$ cat config.mk
export PLATFORM = asap7
export DESIGN_NAME = hub75_scan_ctrl
export DESIGN_NICKNAME = d
export VERILOG_FILES = /design/src/rtl/hub75_pkg.sv /design/src/rtl/hub75_bitclk_gen.sv /design/src/rtl/hub75_scan_ctrl.sv
export SDC_FILE = /design/constraint.sdc
export NUM_CORES = 1
export LEC_CHECK = 0
export ABC_AREA = 1
export BUFFER_PORTS_ARGS = -buffer_cell BUFx4_ASAP7_75t_R
export CAP_MARGIN = 20
export CORE_ASPECT_RATIO = 2
export CORE_MARGIN = 1.5
export CORE_UTILIZATION = 55
export CORNER = TC
export CTS_BUF_LIST = BUFx4_ASAP7_75t_R BUFx8_ASAP7_75t_R
export DETAILED_ROUTE_END_ITERATION = 10
export HOLD_SLACK_MARGIN = 8.0
export PLACE_DENSITY_LB_ADDON = 0.05
export RECOVER_POWER = 50
export SYNTH_ARGS = -nofsm -noshare
export SYNTH_HDL_FRONTEND = slang
export SYNTH_SLANG_ARGS = --single-unit
export TNS_END_PERCENT = 100
$ cat constraint.sdc
# times in ps, capacitances in fF
create_clock -name clk -period 1080 [get_ports clk]
set_input_delay 54 -clock clk [delete_from_list [all_inputs] [get_ports clk]]
set_output_delay 54 -clock clk [all_outputs]
set_load 1 [all_outputs]
$ cat src/rtl/hub75_pkg.sv
// Shared types and sizing helpers for the HUB75 scan path (scan controller,
// framebuffer, bit-select stage).
package hub75_pkg;

    typedef enum logic [2:0] {
        IDLE,
        SHIFT,
        BLANK,
        LATCH,
        DISPLAY
    } state_t;

    localparam int unsigned DEF_COLS = 64;
    localparam int unsigned DEF_ROWS = 32;

    // Counter width for a modulus of n, never narrower than one bit.
    function automatic int unsigned cnt_w(input int unsigned n);
        int unsigned w;
        w = 1;
        if (n > 2) w = unsigned'($clog2(n));
        return w;
    endfunction

    function automatic int unsigned addr_w(input int unsigned rows, input int unsigned cols);
        return cnt_w(rows * cols);
    endfunction

    function automatic int unsigned row_w(input int unsigned rows);
        return cnt_w(rows / 2);
    endfunction

    function automatic int unsigned col_w(input int unsigned cols);
        return cnt_w(cols);
    endfunction

endpackage

$ cat src/rtl/hub75_bitclk_gen.sv
// Shift-clock phase generator: CLK_DIV cycles low then CLK_DIV cycles high per
// column, running only while the scan controller is in SHIFT.
module hub75_bitclk_gen
    import hub75_pkg::*;
#(
    parameter int unsigned CLK_DIV = 2
) (
    input  logic clk,
    input  logic rst_n,
    input  logic shift,
    input  logic shift_next,
    output logic panel_clk,
    output logic low_start_c,
    output logic col_done_c
);

    localparam int unsigned PER = 2 * CLK_DIV;
    localparam int unsigned PW  = cnt_w(PER);

    logic [PW-1:0] phase;
    logic [PW-1:0] phase_next;

    // Phase restarts at zero whenever a shift burst begins.
    always_comb begin
        phase_next = '0;
        if (shift && shift_next) begin
            phase_next = (phase == PW'(PER - 1)) ? '0 : phase + PW'(1);
        end
    end

    assign low_start_c = shift_next && (phase_next == '0);
    assign col_done_c  = shift && (phase == PW'(PER - 1));

    always_ff @(posedge clk or negedge rst_n) begin
        if (!rst_n) begin
            phase     <= '0;
            panel_clk <= 1'b0;
        end else begin
            phase     <= phase_next;
            panel_clk <= shift_next && (phase_next >= PW'(CLK_DIV));
        end
    end

endmodule

$ cat src/rtl/hub75_scan_ctrl.sv
// HUB75 row-scan controller: shifts one row pair, blanks, latches, then lights
// it for OE_CYCLES cycles. All panel and framebuffer outputs are registered.
module hub75_scan_ctrl
    import hub75_pkg::*;
#(
    parameter int unsigned COLS      = DEF_COLS,
    parameter int unsigned ROWS      = DEF_ROWS,
    parameter int unsigned CLK_DIV   = 2,
    parameter int unsigned OE_CYCLES = 256
) (
    input  logic                          clk,
    input  logic                          rst_n,
    input  logic                          en,
    output logic                          fb_rd_en,
    output logic [addr_w(ROWS, COLS)-1:0] fb_addr_top,
    output logic [addr_w(ROWS, COLS)-1:0] fb_addr_bot,
    output logic                          panel_clk,
    output logic                          panel_lat,
    output logic                          panel_oe_n,
    output logic [row_w(ROWS)-1:0]        row_addr,
    output logic                          frame_done
);

    localparam int unsigned HALF = ROWS / 2;
    localparam int unsigned AW   = addr_w(ROWS, COLS);
    localparam int unsigned RW   = row_w(ROWS);
    localparam int unsigned CW   = col_w(COLS);
    localparam int unsigned OW   = cnt_w(OE_CYCLES);

    state_t        state;
    state_t        state_next;
    logic [CW-1:0] col;
    logic [CW-1:0] col_next;
    logic [RW-1:0] row;
    logic [RW-1:0] row_next;
    logic [OW-1:0] oe_cnt;
    logic [OW-1:0] oe_cnt_next;
    logic          run;
    logic          run_next;
    logic          frame_done_d;

    logic          shift_c;
    logic          shift_next_c;
    logic          low_start_c;
    logic          col_done_c;

    logic [AW-1:0] addr_top_d;
    logic [AW-1:0] addr_bot_d;
    logic [RW-1:0] row_addr_d;

    assign shift_c      = (state == SHIFT);
    assign shift_next_c = (state_next == SHIFT);

    hub75_bitclk_gen #(
        .CLK_DIV (CLK_DIV)
    ) u_bitclk (
        .clk         (clk),
        .rst_n       (rst_n),
        .shift       (shift_c),
        .shift_next  (shift_next_c),
        .panel_clk   (panel_clk),
        .low_start_c (low_start_c),
        .col_done_c  (col_done_c)
    );

    // Next-state and counter logic.
    always_comb begin
        state_next   = state;
        col_next     = col;
        row_next     = row;
        oe_cnt_next  = oe_cnt;
        run_next     = run;
        frame_done_d = 1'b0;

        case (state)
            IDLE: begin
                if (en) begin
                    state_next = SHIFT;
                    col_next   = '0;
                end
            end
            SHIFT: begin
                if (col_done_c) begin
                    if (col == CW'(COLS - 1)) begin
                        state_next = BLANK;
                        col_next   = '0;
                    end else begin
                        col_next = col + CW'(1);
                    end
                end
            end
            BLANK:   state_next = LATCH;
            LATCH: begin
                state_next  = DISPLAY;
                oe_cnt_next = '0;
            end
            DISPLAY: begin
                if (oe_cnt == OW'(OE_CYCLES - 1)) begin
                    state_next = run ? SHIFT : IDLE;
                end else begin
                    oe_cnt_next = oe_cnt + OW'(1);
                end
            end
            default: state_next = IDLE;
        endcase

        // Row boundary: en is taken as the final DISPLAY cycle is entered, so the
        // row advance and frame_done are visible during that last lit cycle.
        if ((state_next == DISPLAY) && (oe_cnt_next == OW'(OE_CYCLES - 1))) begin
            run_next = en;
            if (en) begin
                row_next     = (row == RW'(HALF - 1)) ? '0 : row + RW'(1);
                frame_done_d = (row == RW'(HALF - 1));
            end
        end
    end

    // Address and row-select lookahead for the registered outputs.
    always_comb begin
        addr_top_d = fb_addr_top;
        addr_bot_d = fb_addr_bot;
        row_addr_d = row_addr;
        if (low_start_c) begin
            addr_top_d = AW'(row) * AW'(COLS) + AW'(col_next);
            addr_bot_d = (AW'(row) + AW'(HALF)) * AW'(COLS) + AW'(col_next);
        end
        if (state_next == BLANK) begin
            row_addr_d = row;
        end
    end

    always_ff @(posedge clk or negedge rst_n) begin
        if (!rst_n) begin
            state       <= IDLE;
            col         <= '0;
            row         <= '0;
            oe_cnt      <= '0;
            run         <= 1'b0;
            fb_rd_en    <= 1'b0;
            fb_addr_top <= '0;
            fb_addr_bot <= '0;
            panel_lat   <= 1'b0;
            panel_oe_n  <= 1'b1;
            row_addr    <= '0;
            frame_done  <= 1'b0;
        end else begin
            state       <= state_next;
            col         <= col_next;
            row         <= row_next;
            oe_cnt      <= oe_cnt_next;
            run         <= run_next;
            fb_rd_en    <= low_start_c;
            fb_addr_top <= addr_top_d;
            fb_addr_bot <= addr_bot_d;
            panel_lat   <= (state_next == LATCH);
            panel_oe_n  <= (state_next != DISPLAY);
            row_addr    <= row_addr_d;
            frame_done  <= frame_done_d;
        end
    end

endmodule

# Yosys cells after proc, flatten, opt, wreduce, memory -nomap -nowiden
# Cells that the tools add are included.
# word_totals
register_bits	55
in_bits	3
output_inout_bits	31
# op_classes
add_sub_neg	7
n_lt_le_gt_ge	1
n_eq_ne	14
n_mux	17
reduce_logical	8
# op_table
op	n
$mux W6	3
$eq A8 B8 Y1 const B	2
$pmux W8 S2	1
$pmux W3 S5	1
$eq A3 B2 Y1 const B	4
$mux W3	4
$pmux W6 S2	1
$add A10 B6 Y11	1
$add A11 B6 Y11	1
$add A8 B1 Y8 const B	1
$mux W8	1
$add A6 B1 Y6 const B	1
$eq A3 B1 Y1 const B	2
$eq A3 B3 Y1 const B	2
$eq A6 B6 Y1 const B	1
$add A4 B5 Y5 const B	1
$logic_and A1 B1 Y1	5
$add A4 B1 Y4 const B	1
$eq A4 B4 Y1 const B	1
$mux W2	2
$mux W4	1
$logic_not A3 Y1	1
$mux W1	3
$ne A3 B3 Y1 const B	1
other kinds (5)	5

# Longest topological paths before layout
# Gate-level depths: netlist of the first run.
# depth
word_depth	9
mapped_depth	16
depth_no_buf	13

# Modules after synthesis
# Synthesis of the first run repeated with hierarchy kept, for this count alone.
# hier_totals
hier_cells	293
area_unflattened_um2	39.264
# by_module_without_submodules
mod	instances	cells_each	area_each_um2	seq_area_each_um2
hub75_scan_ctrl	1	279	37.500	15.542
hub75_bitclk_gen	1	14	1.764	0.758

# Worst setup path after synthesis of the first run
# Ideal clock, no wire load.
# synth_timing
path_type	reg-to-reg
from	register oe_cnt[1]
to	register fb_addr_bot[9]
t_arrival_ps	325.3
required_time_ps	1051.8
setup_slack_ps	726.5
stages_incl_launch_ff	11
n_path_buf	1
synth_period_minus_slack_ps	353.5
cell_sequence	DFFASRHQNx1 NOR2x2 NAND2x1 NOR2x1 NAND2x1 NOR2x1 OR3x1 AOI21x1 BUFx2 OAI21x1 OAI21x1
# synth_between
elab_chain_cells	8
# synth_lines
item	line	rtl
from (decl)	hub75_scan_ctrl.sv:36	logic [OW-1:0] oe_cnt;
from (signal assigned)	hub75_scan_ctrl.sv:150	oe_cnt <= oe_cnt_next;
$eq A8 B8 Y1 (*)	hub75_scan_ctrl.sv:98	if (oe_cnt == OW'(OE_CYCLES - 1)) begin
$mux W3 (*)	hub75_scan_ctrl.sv:98	
$pmux W3 S5 (*)	hub75_scan_ctrl.sv:75	case (state)
$eq A3 B1 Y1 (*)	hub75_scan_ctrl.sv:52	assign shift_next_c = (state_next == SHIFT);
$logic_and A1 B1 Y1	hub75_bitclk_gen.sv:26	if (shift && shift_next) begin
$mux W2	hub75_bitclk_gen.sv:26	
$logic_not A2 Y1	hub75_bitclk_gen.sv:31	assign low_start_c = shift_next && (phase_next == '0);
$logic_and A1 B1 Y1 (*)	hub75_bitclk_gen.sv:31	
to (signal assigned)	hub75_scan_ctrl.sv:154	fb_addr_bot <= addr_bot_d;
to (decl)	hub75_scan_ctrl.sv:16	output logic [addr_w(ROWS, COLS)-1:0] fb_addr_bot,
# Mark *: on every way between the ends. The rest lies on a longest branch, timed or not.
# A chain may end at the register's enable or synchronous reset.

# Worst setup path after layout of the first run
# layout_timing
from	register state[2]
to	register fb_addr_bot[7]
# layout_between
elab_chain_cells	9
# layout_lines
item	line	rtl
from (decl)	hub75_scan_ctrl.sv:30	state_t state;
from (signal assigned)	hub75_scan_ctrl.sv:147	state <= state_next;
$eq A3 B1 Y1	hub75_scan_ctrl.sv:51, hub75_scan_ctrl.sv:75	
$logic_and A1 B1 Y1	hub75_bitclk_gen.sv:32	assign col_done_c = shift && (phase == PW'(PER - 1));
$mux W3	hub75_scan_ctrl.sv:83	if (col_done_c) begin
$pmux W3 S5	hub75_scan_ctrl.sv:75	
$eq A3 B1 Y1	hub75_scan_ctrl.sv:52	
$logic_and A1 B1 Y1	hub75_bitclk_gen.sv:26	
$mux W2	hub75_bitclk_gen.sv:26	
$logic_not A2 Y1	hub75_bitclk_gen.sv:31	
$logic_and A1 B1 Y1 (*)	hub75_bitclk_gen.sv:31	
via low_start_c	hub75_scan_ctrl.sv:44	logic low_start_c;
# The timed path passes the listed nets; every way through them passes the cells marked *.

==> impl_results.rst, run 1 <==
.. list-table::
   :header-rows: 1

   * - Metric
     - Value
   * - Area Overhead vs Synth
     - 15.8%
   * - Cts bufs inserted
     - 5
   * - Power per cell area
     - 2760 mW/mm^2
   * - Actual transition at the worst max-transition pin
     - 192 ps
   * - Overflow left after global routing
     - 0
   * - Post-cts gate resize count
     - 0
   * - Global-route layer with the greatest usage
     - M3
   * - Most common cell on crit path
     - NAND2x2_ASAP7_75t_R
   * - Outcome
     - complete, no violations
   * - Via count of the first global-routing pass
     - ~2.4k
   * - All-Layer GR Usage
     - 6.58%
   * - Total number of yosys warnings
     - 1
   * - Total Negative Setup Slacks
     - 0 ps
   * - Fraction of synthesis flops using an asynchronous set or reset pin
     - 100%
   * - Min-delay worst type
     - in -> async
   * - Initial standard-cell utilization of the core
     - a little under three fifths
   * - Maximum number of pins on one net before global-route repair
     - 44
   * - Area share of the largest cell type after synthesis
     - 40.8%
   * - DRC
     - 0
   * - Number of primary I/O pins
     - 34
   * - Iter 0 DRT Violations
     - 24
   * - Dominant cell type by area after synthesis
     - DFFASRHQNx1_ASAP7_75t_R
   * - Number of antenna repair diodes
     - 0
   * - Insertion delay of the later-clocked pin in the worst-skew pair
     - 57 ps
   * - Data arrival at the endpoint of the critical path
     - 475 ps
   * - Static leakage
     - 33.7 nW
   * - Critical Path Max Stage Delay
     - 91 ps
   * - Number of buffers added on ports
     - 32
   * - Overall routed net length
     - approximately 670 um
   * - Post-synthesis cell count
     - 306
   * - M4 routing resource usage after global routing
     - between 1.5 and 2%
   * - Hold_buf cts
     - 0
   * - Worst Setup Path Type
     - reg -> reg
   * - Fill count
     - 420
   * - Most used flip-flop cell after synthesis
     - DFFASRHQNx1_ASAP7_75t_R
   * - Sequential share of the synthesized area
     - between 40% and 50%
   * - Crit path depth
     - 13
   * - M2 GRT Util
     - ~12%
   * - Count of buffers added by post-CTS timing repair for setup
     - 0
   * - Max-slew violations
     - 0
   * - Final core occ
     - 65.0%
   * - Overall via count from detail_route
     - 2426
   * - #FFs+latches synth
     - 43
   * - Core Box Area
     - 71.2 um^2
   * - Setup-failing EPs final
     - 0
   * - Chip Width
     - 9.03 um
   * - Highest net fanout along the worst path
     - 12
   * - Share of final-layout standard cells stronger than drive strength 1
     - between 10% and 20%
   * - CTS tree
     - done
   * - Cell at the slowest stage of the critical path
     - DFFASRHQNx1_ASAP7_75t_R
   * - Count of H-tree levels built during CTS
     - 2
   * - Sinks on Clock Net
     - 43
   * - M3 track utilization from global routing
     - 16.1%
   * - Synth unique cells
     - 27
   * - Synth top cells by count
     - 69 x INVx1_ASAP7_75t_R, 43 x DFFASRHQNx1_ASAP7_75t_R, 35 x NOR2x1_ASAP7_75t_R, 35 x OAI21x1_ASAP7_75t_R, 27 x NAND2x1_ASAP7_75t_R
   * - Net count of the finished layout
     - 369
   * - Endpoints failing hold
     - 0
   * - Number of cells on the worst reg-to-reg path
     - 13
   * - CP top delay family
     - simple AND/OR/NAND/NOR gates
   * - Detailed Routing Iterations Pass 1
     - 3
   * - Max-cap check violation count
     - 0
   * - Final worst path period share
     - 40.5%
   * - Setup repair after global routing missed its margin
     - no
   * - Worst slew margin relative to its limit
     - 40.0%
   * - Maximum buffer depth of the clock tree
     - 2
   * - Die Y
     - 15.1 um
   * - Fmax
     - 2290 MHz
   * - Kind of end point of the critical path
     - register
   * - Sum of buffers and inverters on the critical path
     - 3
   * - Antenna viol nets, final
     - 0
   * - WL per Instance
     - between 1 and 1.5 um
   * - Ordered list of cells on the worst path
     - NAND2x2, INVx1, NAND2x1, NOR2x2, NAND2x2, NOR2x2, NAND2x2, INVx3, NAND2x2, AOI21x1, NOR2x2, INVx3, OAI21x1
   * - Die Area
     - 136 um^2
   * - Critical path required time
     - 1118 ps
   * - Rows
     - 44
   * - Synthesized area per cell
     - 0.131 um^2
   * - Post-synthesis cell area
     - around 40 um^2
   * - Routability congestion estimate
     - 0.562
   * - HPWL after detailed placement
     - 565 um
   * - Clk slew on worst S/H paths
     - 24 ps
   * - Root cell of the clock tree
     - BUFx4_ASAP7_75t_R
   * - Most frequent cell after synthesis
     - INVx1_ASAP7_75t_R
   * - Post-route minimum period
     - approximately 440 ps
   * - Mean number of vias per cell
     - 5.33
   * - Top post-synthesis cells by area
     - DFFASRHQNx1_ASAP7_75t_R 41%, OAI21x1_ASAP7_75t_R 10%, NOR2x1_ASAP7_75t_R 7.7%
   * - Maximum vdd drop
     - approximately 0.0006 V
   * - Type of element launching the critical path
     - register
   * - Global-route wire length before repair
     - 1.12 mm
   * - Post-Route Skew
     - 3.86 ps
[flip-flops by register name (all words and copies together) (netlist names)]
register            count
fb_rd_en                1
u_bitclk.panel_clk      1
run                     1
col                     6
panel_oe_n              1
u_bitclk.phase          1
row                     4
frame_done              1
panel_lat               1
state                   3
row_addr                4
oe_cnt                  8
fb_addr_bot            11
[metrics by stage]
step           instance area (um^2)  hold slack, ps  std cells  power, mW  worst slack [ps]
3_5_place_dp                   45.6            60.4        447      0.103               658
6_report                       46.3            28.4        455      0.128               643
3_3_place_gp                   45.6            59.4        447      0.103               665
2_1_floorplan                  41.8            27.3        348     0.0913               727
5_1_grt                        46.3            32.8        455      0.133               627
4_1_cts                        46.4            14.2        455      0.129               660
[worst reg2reg max path, stage by stage (launching register included)]
cell and delay, ps:
DFFASRHQNx1_ASAP7_75t_R 91, NAND2x2_ASAP7_75t_R 21, INVx1_ASAP7_75t_R 15, NAND2x1_ASAP7_75t_R 32, NOR2x2_ASAP7_75t_R 23, NAND2x2_ASAP7_75t_R 19
NOR2x2_ASAP7_75t_R 17, NAND2x2_ASAP7_75t_R 23, INVx3_ASAP7_75t_R 12, NAND2x2_ASAP7_75t_R 31, AOI21x1_ASAP7_75t_R 63, NOR2x2_ASAP7_75t_R 27
INVx3_ASAP7_75t_R 26, OAI21x1_ASAP7_75t_R 18
[per-layer routing]
metal  up-vias  wire length, um
M6           0                0
M5           0               16
M2        1361              206
M3          69              411
M7           -                0
M4          15               31
M1         981                -
[placed cells by master (no fill, tap or decap), types with 7 or more instances in the layout]
master,instances
INVx1_ASAP7_75t_R,70
DFFASRHQNx1_ASAP7_75t_R,43
TIEHIx1_ASAP7_75t_R,43
BUFx4_ASAP7_75t_R,38
NOR2x1_ASAP7_75t_R,35
OAI21x1_ASAP7_75t_R,35
NAND2x1_ASAP7_75t_R,28
AOI21x1_ASAP7_75t_R,15
NAND3x1_ASAP7_75t_R,9
AO21x1_ASAP7_75t_R,8
AND2x2_ASAP7_75t_R,7
[worst paths after layout]
path                                             startpoint                           to  slack, ps
worst max-delay path                     state[2]$_DFF_PN0_   fb_addr_bot[7]$_DFFE_PN0P_        643
worst min-delay path                                  rst_n      row_addr[1]$_DFFE_PN0P_         28
worst max register to register           state[2]$_DFF_PN0_   fb_addr_bot[7]$_DFFE_PN0P_        643
worst min register to register  fb_addr_bot[10]$_DFFE_PN0P_  fb_addr_bot[10]$_DFFE_PN0P_         59
max in group asynchronous                             rst_n         panel_oe_n$_DFF_PN1_        964
min in group clk                                         en           row[3]$_DFFE_PN0P_         35
[area by class of cell]
| type | instances | area, um^2 | share of cell area [%] |
|---|---|---|---|
| Clock buffer | 7 | 0.714 | 1.54 |
| Clock inverter | 1 | 0.0583 | 0.126 |
| Inverter | 73 | 3.27 | 7.06 |
| Multi-Input combinational cell | 167 | 18.2 | 39.4 |
| Sequential cell | 43 | 16.3 | 35.2 |
| Tap cell | 88 | 2.57 | 5.55 |
| Tie cell | 44 | 1.92 | 4.16 |
| Timing Repair Buffer | 32 | 3.24 | 6.99 |
[cells by family (layout without fill, tap and decap cells)]
group,Yosys count,in the layout,share of synthesized area [%]
xor+xnor,4,4,1.61
flops,43,43,40.8
simple gates,101,101,26.6
buf+inv,94,113,13.3
other cells,2,44,0.219
compound gates,62,62,17.5
[report_power, final]
group          leakage (nW)  internal [mW]  switching, mW  total [mW]
Clock                 0.887         0.0119         0.0148      0.0267
Sequential             6.92         0.0452        0.00331      0.0486
Combinational          25.9         0.0235         0.0288      0.0523
(Power assumes the default switching activity.)
==> run 2: changes to the inputs <==
==> constraint.sdc (replaced) <==
# times in ps, capacitances in fF
create_clock -name clk -period 377 [get_ports clk]
set_input_delay 18.85 -clock clk [delete_from_list [all_inputs] [get_ports clk]]
set_output_delay 18.85 -clock clk [all_outputs]
set_load 1 [all_outputs]
==> run 2 against run 1 <==
Compared with the run above:
- critical path type unchanged
- highest routed layer unchanged
- critical endpoint is now row[2]$_DFFE_PN0P_
- wire length up 7.6%
- first-iteration DRC count decreased by 13%
- register-to-register slack lost 620 ps
- sequential power rose to 2.9 times the previous value
- count of clock-buffer cells in the layout is the same
- combinational power increased to 3.0 times the previous value
- setup slack lost 620 ps
==> impl_results.rst, run 2 (synthesis results as in run 1) <==
.. list-table::
   :header-rows: 1

   * - Metric
     - Value
   * - Post-layout instance count excluding filler cells
     - 470 (+3.3%)
   * - Setup-failing EPs final
     - 0 (unchanged)
   * - Iter 0 DRT Violations
     - 21 (-13%)
   * - Via count of the first global-routing pass
     - 2480 (+5.0%)
   * - Rows
     - 44 (unchanged)
   * - Data arrival at the endpoint of the critical path
     - 395 ps (-80 ps)
   * - Fmax
     - 2810 MHz (+23%)
   * - Antenna viol nets, final
     - 0 (unchanged)
   * - WL per Instance
     - 1.53 um (+4.2%)
   * - HPWL after detailed placement
     - 600 um (+6.2%)
   * - M2 WL
     - 211 um (+2.4%)
   * - Number of primary I/O pins
     - 34 (unchanged)
   * - Worst Setup Path Type
     - reg -> reg
   * - Number of antenna repair diodes
     - 0 (unchanged)
   * - Count of H-tree levels built during CTS
     - 2 (unchanged)
   * - DRC
     - 0 (unchanged)
   * - Chip Width
     - 9.03 um (unchanged)
   * - Setup repair after global routing missed its margin
     - no
   * - Endpoints failing hold
     - 0 (unchanged)
   * - Net load switching power
     - 136 uW (+190%)
   * - Largest register by flop count
     - fb_addr_bot
   * - Sinks on Clock Net
     - 43 (unchanged)
   * - Fill count
     - 416 (-0.95%)
   * - Wire length on M4
     - 38 um (+23%)
   * - Number of flip-flops under the largest register name
     - 11 (unchanged)
   * - Die Y
     - 15.1 um (unchanged)
   * - Actual transition at the worst max-transition pin
     - 186 ps (-6.18 ps)
   * - Max-slew violations
     - 0 (unchanged)
   * - Min-delay worst type
     - in -> reg
   * - Maximum buffer depth of the clock tree
     - 2 (unchanged)
   * - Cts bufs inserted
     - 5 (unchanged)
   * - Hold_ws
     - 17.0 ps (-11.4 ps)
   * - Highest net fanout along the worst path
     - 5 (-7)
   * - Insertion delay of the later-clocked pin in the worst-skew pair
     - 57 ps (about the same)
   * - Initial standard-cell utilization of the core
     - 56.1% (unchanged)
   * - Global-route wire length before repair
     - 1.18 mm (+5.1%)
   * - Power per cell area
     - 7770 mW/mm^2 (+180%)
   * - Routability congestion estimate
     - 0.545 (-3.1%)
   * - Worst slew margin relative to its limit
     - 42.0% (+1.9 points)
   * - Total Negative Setup Slacks
     - 0 ps (unchanged)
   * - Post-Route Skew
     - 3.88 ps (+0.0213 ps)
   * - Portion of total power attributed to combinational logic
     - 41.8% (+0.8 points)
   * - Type of element launching the critical path
     - register
   * - Int Pwr
     - 234 uW (+190%)
   * - Most common cell after layout, fill and taps aside
     - INVx1_ASAP7_75t_R
   * - Placed cells
     - 456 (+2.0%)
   * - Final worst path period share
     - 94.4% (+54 points)
   * - Static leakage
     - 36.2 nW (+7.4%)
   * - Fraction of power spent switching nets
     - 36.8% (+0.061 points)
   * - Overall routed net length
     - 718 um (+7.6%)
   * - Max-cap check violation count
     - 0 (unchanged)
   * - Clk slew on worst S/H paths
     - 25 ps (about the same)
   * - Mean number of vias per cell
     - 5.37 (+0.72%)
   * - Clock power frac
     - 20.6% (-0.3 points)
   * - Root cell of the clock tree
     - BUFx4_ASAP7_75t_R
   * - Maximum number of pins on one net before global-route repair
     - 43 (-2.3%)
   * - Detailed Routing Iterations Pass 1
     - 3 (unchanged)
   * - Post-cts gate resize count
     - 0 (unchanged)
   * - Maximum vdd drop
     - 0.00176 V (+190%)
   * - Kind of end point of the critical path
     - register
   * - CTS tree
     - done
   * - Core Box Area
     - 71.2 um^2 (unchanged)
   * - Post-route minimum period
     - 356 ps (-80.9 ps)
   * - Flop2flop setup slack
     - 21 ps (-622 ps)
   * - Share of final-layout standard cells stronger than drive strength 1
     - 22.3% (+3.7 points)
   * - Cell area after layout
     - 47.7 um^2 (+3.0%)
   * - Wire length on M3
     - 454 um (+10%)
   * - Most frequent cells in the layout
     - 69 x INVx1_ASAP7_75t_R, 43 x DFFASRHQNx1_ASAP7_75t_R, 43 x TIEHIx1_ASAP7_75t_R, 39 x BUFx4_ASAP7_75t_R
   * - Top flop regs
     - fb_addr_bot: 11 flops, oe_cnt: 8 flops, col: 6 flops
   * - Overall via count from detail_route
     - 2524 (+4.0%)
   * - Overflow left after global routing
     - 0 (unchanged)
   * - All-Layer GR Usage
     - 7.01% (+0.44 points)
   * - Die Area
     - 136 um^2 (unchanged)
   * - Outcome
     - complete, no violations
   * - Cell Area, Placed
     - 46.5 um^2 (+1.9%)
   * - Critical path required time
     - 416 ps (-702 ps)
   * - Number of buffers added on ports
     - 32 (unchanged)
   * - Net count of the finished layout
     - 384 (+4.1%)
   * - Sequential power share
     - 37.6% (-0.5 points)
   * - Area Overhead vs Synth
     - 19.3%
==> run 2: cell count changes in the layout (fill, tap and decap cells not counted), sizes merged <==
| cell | previous run | this run |
|---|---|---|
| BUF | 39 | 54 |
==> run 2: path summary, 6_finish.rpt <==
check | endpoint | cells past startpoint | start
max in group asynchronous | col[1]$_DFF_PN0_ | 5 | rst_n
worst min-delay path | row[3]$_DFFE_PN0P_ | 4 | en
worst min register to register | run$_DFFE_PN0P_ | 1 | run$_DFFE_PN0P_
min in group asynchronous | panel_oe_n$_DFF_PN1_ | 5 | rst_n
worst max-delay path | row[2]$_DFFE_PN0P_ | 10 | state[2]$_DFF_PN0_
worst max register to register | row[2]$_DFFE_PN0P_ | 10 | state[2]$_DFF_PN0_
==> run 2: timing repair <==
action                                 in CTS  in global routing
setup buffers                               0                  0
hold buffers                                6                  0
endpoints found under the hold margin      46                  0
==> run 2: critical path, stage by stage (launching register included) <==
cell and delay, ps:
DFFASRHQNx1_ASAP7_75t_R 90, INVx1_ASAP7_75t_R 31, NOR3x1_ASAP7_75t_R 19, NOR2x1_ASAP7_75t_R 31
NAND2x1_ASAP7_75t_R 27, OAI21x1_ASAP7_75t_R 23, NAND2x1_ASAP7_75t_R 23, NOR2x1_ASAP7_75t_R 18
NAND3x1_ASAP7_75t_R 31, NOR2x1_ASAP7_75t_R 24, AOI21x1_ASAP7_75t_R 16
==> run 2: cell type report <==
cell class / count / area (um^2) / area share (%)
clock buffer: 7 / 0.714 / 1.50
clock inverter: 1 / 0.0583 / 0.122
inverter: 73 / 3.28 / 6.88
multi-input combinational: 167 / 18.3 / 38.3
sequential: 43 / 16.3 / 34.2
tap: 88 / 2.57 / 5.38
tie: 44 / 1.92 / 4.04
timing repair buffer: 47 / 4.55 / 9.54
==> run 2: routing by layer <==
| layer | up-vias | part of all wire [%] | global-route usage, % |
|---|---|---|---|
| M1 | 1011 | - | - |
| M2 | 1408 | 29 | 11.4 |
| M3 | 88 | 63 | 18.3 |
| M4 | 17 | 5.3 | 1.40 |
| M5 | 0 | 1.8 | 1.91 |
| M6 | 0 | 0 | 0 |
| M7 | - | 0 | 0 |
==> run 2: through the flow <==
step / setup WS [ps] / total power [mW] / util, %
floorplan: 23.5 / 0.261 / -
global placement: 27.1 / 0.297 / 65.2
detailed placement: 22.9 / 0.299 / 65.2
CTS: 22.5 / 0.374 / 66.9
global route: 5.28 / 0.386 / 66.9
finish: 21.0 / 0.370 / 66.9
==> run 2: power groups by stage <==
stage                     registers, mW  clock network, mW  logic, mW
after floorplan                   0.141                  0      0.121
after global placement            0.142                  0      0.154
after detailed placement          0.143                  0      0.156
after CTS                         0.140             0.0772      0.158
after global routing              0.140             0.0811      0.164
final                             0.139             0.0764      0.155
==> run 3: changes to the inputs <==
--- a/config.mk
+++ b/config.mk
@@ -17,6 +17,7 @@
 export HOLD_SLACK_MARGIN = 8.0
 export PLACE_DENSITY_LB_ADDON = 0.05
 export RECOVER_POWER = 50
+export REMOVE_ABC_BUFFERS = 1
 export SYNTH_ARGS = -nofsm -noshare
 export SYNTH_HDL_FRONTEND = slang
 export SYNTH_SLANG_ARGS = --single-unit
==> run 3 against run 2 <==
Compared with the run above:
- wire length decreased by 2.5%
- clock skew up 0.57 ps
- highest routed layer unchanged
- sequential cell count unchanged
- maximum frequency barely moved
- cell count unchanged
- final area rose by 0.40%
- largest power group unchanged
- critical endpoint is now fb_addr_bot[7]$_DFFE_PN0P_
- register-to-register slack hardly changed
==> impl_results.rst, run 3 (synthesis results as in run 1) <==
.. list-table::
   :header-rows: 1

   * - Metric
     - Value
   * - Ordered list of cells on the worst path
     - NAND2x2, INVx2, NAND2x2, NOR2x2, NAND2x2, NOR2x2, NAND2x2, INVx3, NAND2x2, AOI21x1, BUFx3, OAI21x1, OAI21x1
   * - Maximum number of pins on one net before global-route repair
     - 43 (unchanged)
   * - Via count of the first global-routing pass
     - 2433 (-1.9%)
   * - Cell at the slowest stage of the critical path
     - DFFASRHQNx1_ASAP7_75t_R
   * - Die Area
     - 136 um^2 (unchanged)
   * - CTS tree
     - done
   * - Type of element launching the critical path
     - register
   * - Net count of the finished layout
     - 384 (unchanged)
   * - Mean number of vias per cell
     - 5.25 (-2.3%)
   * - Initial standard-cell utilization of the core
     - 56.1% (unchanged)
   * - Final core occ
     - 67.2% (+0.27 points)
   * - Max-slew violations
     - 0 (unchanged)
   * - Endpoints failing hold
     - 0 (unchanged)
   * - Wire length on M3
     - 440 um (-3.1%)
   * - Setup repair after global routing missed its margin
     - no
   * - Share of final-layout standard cells stronger than drive strength 1
     - 22.3% (unchanged)
   * - Critical path required time
     - 427 ps (+11 ps)
   * - Count of buffers added by post-CTS timing repair for setup
     - 0 (unchanged)
   * - Core Box Area
     - 71.2 um^2 (unchanged)
   * - Iter 0 DRT Violations
     - 12 (-43%)
   * - Critical Path Max Stage Delay
     - 89 ps (about the same)
   * - Number of flip-flops under the largest register name
     - 11 (unchanged)
   * - Sinks on Clock Net
     - 43 (unchanged)
   * - Post-cts gate resize count
     - 0 (unchanged)
   * - Top flop regs
     - fb_addr_bot: 11 flops, oe_cnt: 8 flops, col: 6 flops
   * - Chip Width
     - 9.03 um (unchanged)
   * - Overall routed net length
     - 700 um (-2.5%)
   * - Number of primary I/O pins
     - 34 (unchanged)
   * - Fmax
     - 2810 MHz (about the same)
   * - Number of buffers added on ports
     - 32 (unchanged)
   * - Setup-failing EPs final
     - 0 (unchanged)
   * - Power per cell area
     - 8000 mW/mm^2 (+2.9%)
   * - Hold_buf cts
     - 6 (unchanged)
   * - Most common cell on crit path
     - NAND2x2_ASAP7_75t_R
   * - Placed cells
     - 456 (unchanged)
   * - Post-Route Skew
     - 4.44 ps (+0.567 ps)
   * - Most frequent cells in the layout
     - 69 x INVx1_ASAP7_75t_R, 43 x DFFASRHQNx1_ASAP7_75t_R, 43 x TIEHIx1_ASAP7_75t_R, 38 x BUFx4_ASAP7_75t_R
   * - CP top delay family
     - simple AND/OR/NAND/NOR gates
   * - Post-layout instance count excluding filler cells
     - 470 (unchanged)
   * - DRC
     - 0 (unchanged)
   * - Actual transition at the worst max-transition pin
     - 184 ps (-1.32 ps)
   * - Most common cell after layout, fill and taps aside
     - INVx1_ASAP7_75t_R
   * - Overflow left after global routing
     - 0 (unchanged)
   * - All-Layer GR Usage
     - 6.86% (-0.15 points)
   * - Root cell of the clock tree
     - BUFx4_ASAP7_75t_R
   * - Outcome
     - complete, no violations
   * - Global-route wire length before repair
     - 1.15 mm (-2.3%)
   * - WL per Instance
     - 1.49 um (-2.5%)
   * - M2 WL
     - 211 um (unchanged)
   * - Rows
     - 44 (unchanged)
   * - Min-delay worst type
     - in -> reg
   * - Maximum vdd drop
     - 0.00236 V (+35%)
   * - Die Y
     - 15.1 um (unchanged)
   * - Highest net fanout along the worst path
     - 11 (+6)
   * - HPWL after detailed placement
     - 577 um (-3.8%)
   * - Data arrival at the endpoint of the critical path
     - 407 ps (+12 ps)
   * - Post-route minimum period
     - 356 ps (+0.318 ps)
   * - Insertion delay of the later-clocked pin in the worst-skew pair
     - 58 ps (about the same)
   * - Antenna viol nets, final
     - 0 (unchanged)
   * - Area Overhead vs Synth
     - 19.7%
   * - Maximum buffer depth of the clock tree
     - 2 (unchanged)
   * - Worst slew margin relative to its limit
     - 42.4% (+0.41 points)
   * - Count of H-tree levels built during CTS
     - 2 (unchanged)
   * - Kind of end point of the critical path
     - register
   * - Wire length on M4
     - 29 um (-24%)
   * - Cts bufs inserted
     - 5 (unchanged)
   * - Sum of buffers and inverters on the critical path
     - 3 (+2)
   * - Static leakage
     - 36.6 nW (+0.85%)
   * - Number of antenna repair diodes
     - 0 (unchanged)
   * - Final worst path period share
     - 94.5% (about the same)
   * - Clk slew on worst S/H paths
     - 26 ps (about the same)
   * - Routability congestion estimate
     - 0.563 (+3.4%)
   * - Largest register by flop count
     - fb_addr_bot
   * - Overall via count from detail_route
     - 2466 (-2.3%)
   * - Detailed Routing Iterations Pass 1
     - 2 (-1)
   * - Worst Setup Path Type
     - reg -> reg
   * - Total Negative Setup Slacks
     - 0 ps (unchanged)
   * - Max-cap check violation count
     - 0 (unchanged)
## run 3: routing by layer
layer / vias to the layer above / global-route usage, % / share of wire [%]
M6: 0 / 0 / 0
M7: - / 0 / 0
M2: 1358 / 11.3 / 30
M3: 78 / 17.4 / 63
M5: 0 / 2.30 / 2.6
M1: 1011 / - / -
M4: 19 / 1.52 / 4.1
## run 3: through the flow
step	worst slack, ps	power [mW]	cell area, um^2	hold WS [ps]
final	20.6	0.383	47.9	16.5
after global routing	7.06	0.399	47.9	15.2
after CTS	20.1	0.387	47.9	14.5
after detailed placement	26.3	0.299	46.5	42.2
after global placement	32.6	0.297	46.5	42.0
after floorplan	-20.0	0.239	39.8	-7.82
## run 3: layout make-up
cell class                 count  area [um^2]
clock buffer                   8        0.962
tie                           44         1.92
tap                           88         2.57
sequential                    43         16.3
inverter                      73         3.28
timing repair buffer          47         4.55
fill                         422         23.4
multi-input combinational    167         18.3
## run 3: worst reg2reg max path, stage by stage, from the launching register on
cell,delay [ps]
DFFASRHQNx1_ASAP7_75t_R,89
NAND2x2_ASAP7_75t_R,26
INVx2_ASAP7_75t_R,14
NAND2x2_ASAP7_75t_R,21
NOR2x2_ASAP7_75t_R,18
NAND2x2_ASAP7_75t_R,18
NOR2x2_ASAP7_75t_R,17
NAND2x2_ASAP7_75t_R,23
INVx3_ASAP7_75t_R,11
NAND2x2_ASAP7_75t_R,17
AOI21x1_ASAP7_75t_R,19
BUFx3_ASAP7_75t_R,37
OAI21x1_ASAP7_75t_R,24
OAI21x1_ASAP7_75t_R,13
## run 3: path summary, 6_finish.rpt
kind                                         start                          to  slack, ps  cells after the start
worst max-delay path            state[1]$_DFF_PN0_  fb_addr_bot[7]$_DFFE_PN0P_         21                     13
worst min-delay path                            en          row[3]$_DFFE_PN0P_         17                      4
worst max register to register  state[1]$_DFF_PN0_  fb_addr_bot[7]$_DFFE_PN0P_         21                     13
worst min register to register     run$_DFFE_PN0P_             run$_DFFE_PN0P_         59                      1
max in group asynchronous                    rst_n         oe_cnt[2]$_DFF_PN0_        273                      5
min in group asynchronous                    rst_n        panel_oe_n$_DFF_PN1_         24                      5
## run 3: power breakdown
group	leakage (nW)	switching, mW	internal (mW)	total (mW)
clock network	1.19	0.0427	0.0464	0.0891
registers	6.92	0.00992	0.130	0.140
logic	28.4	0.0837	0.0703	0.154
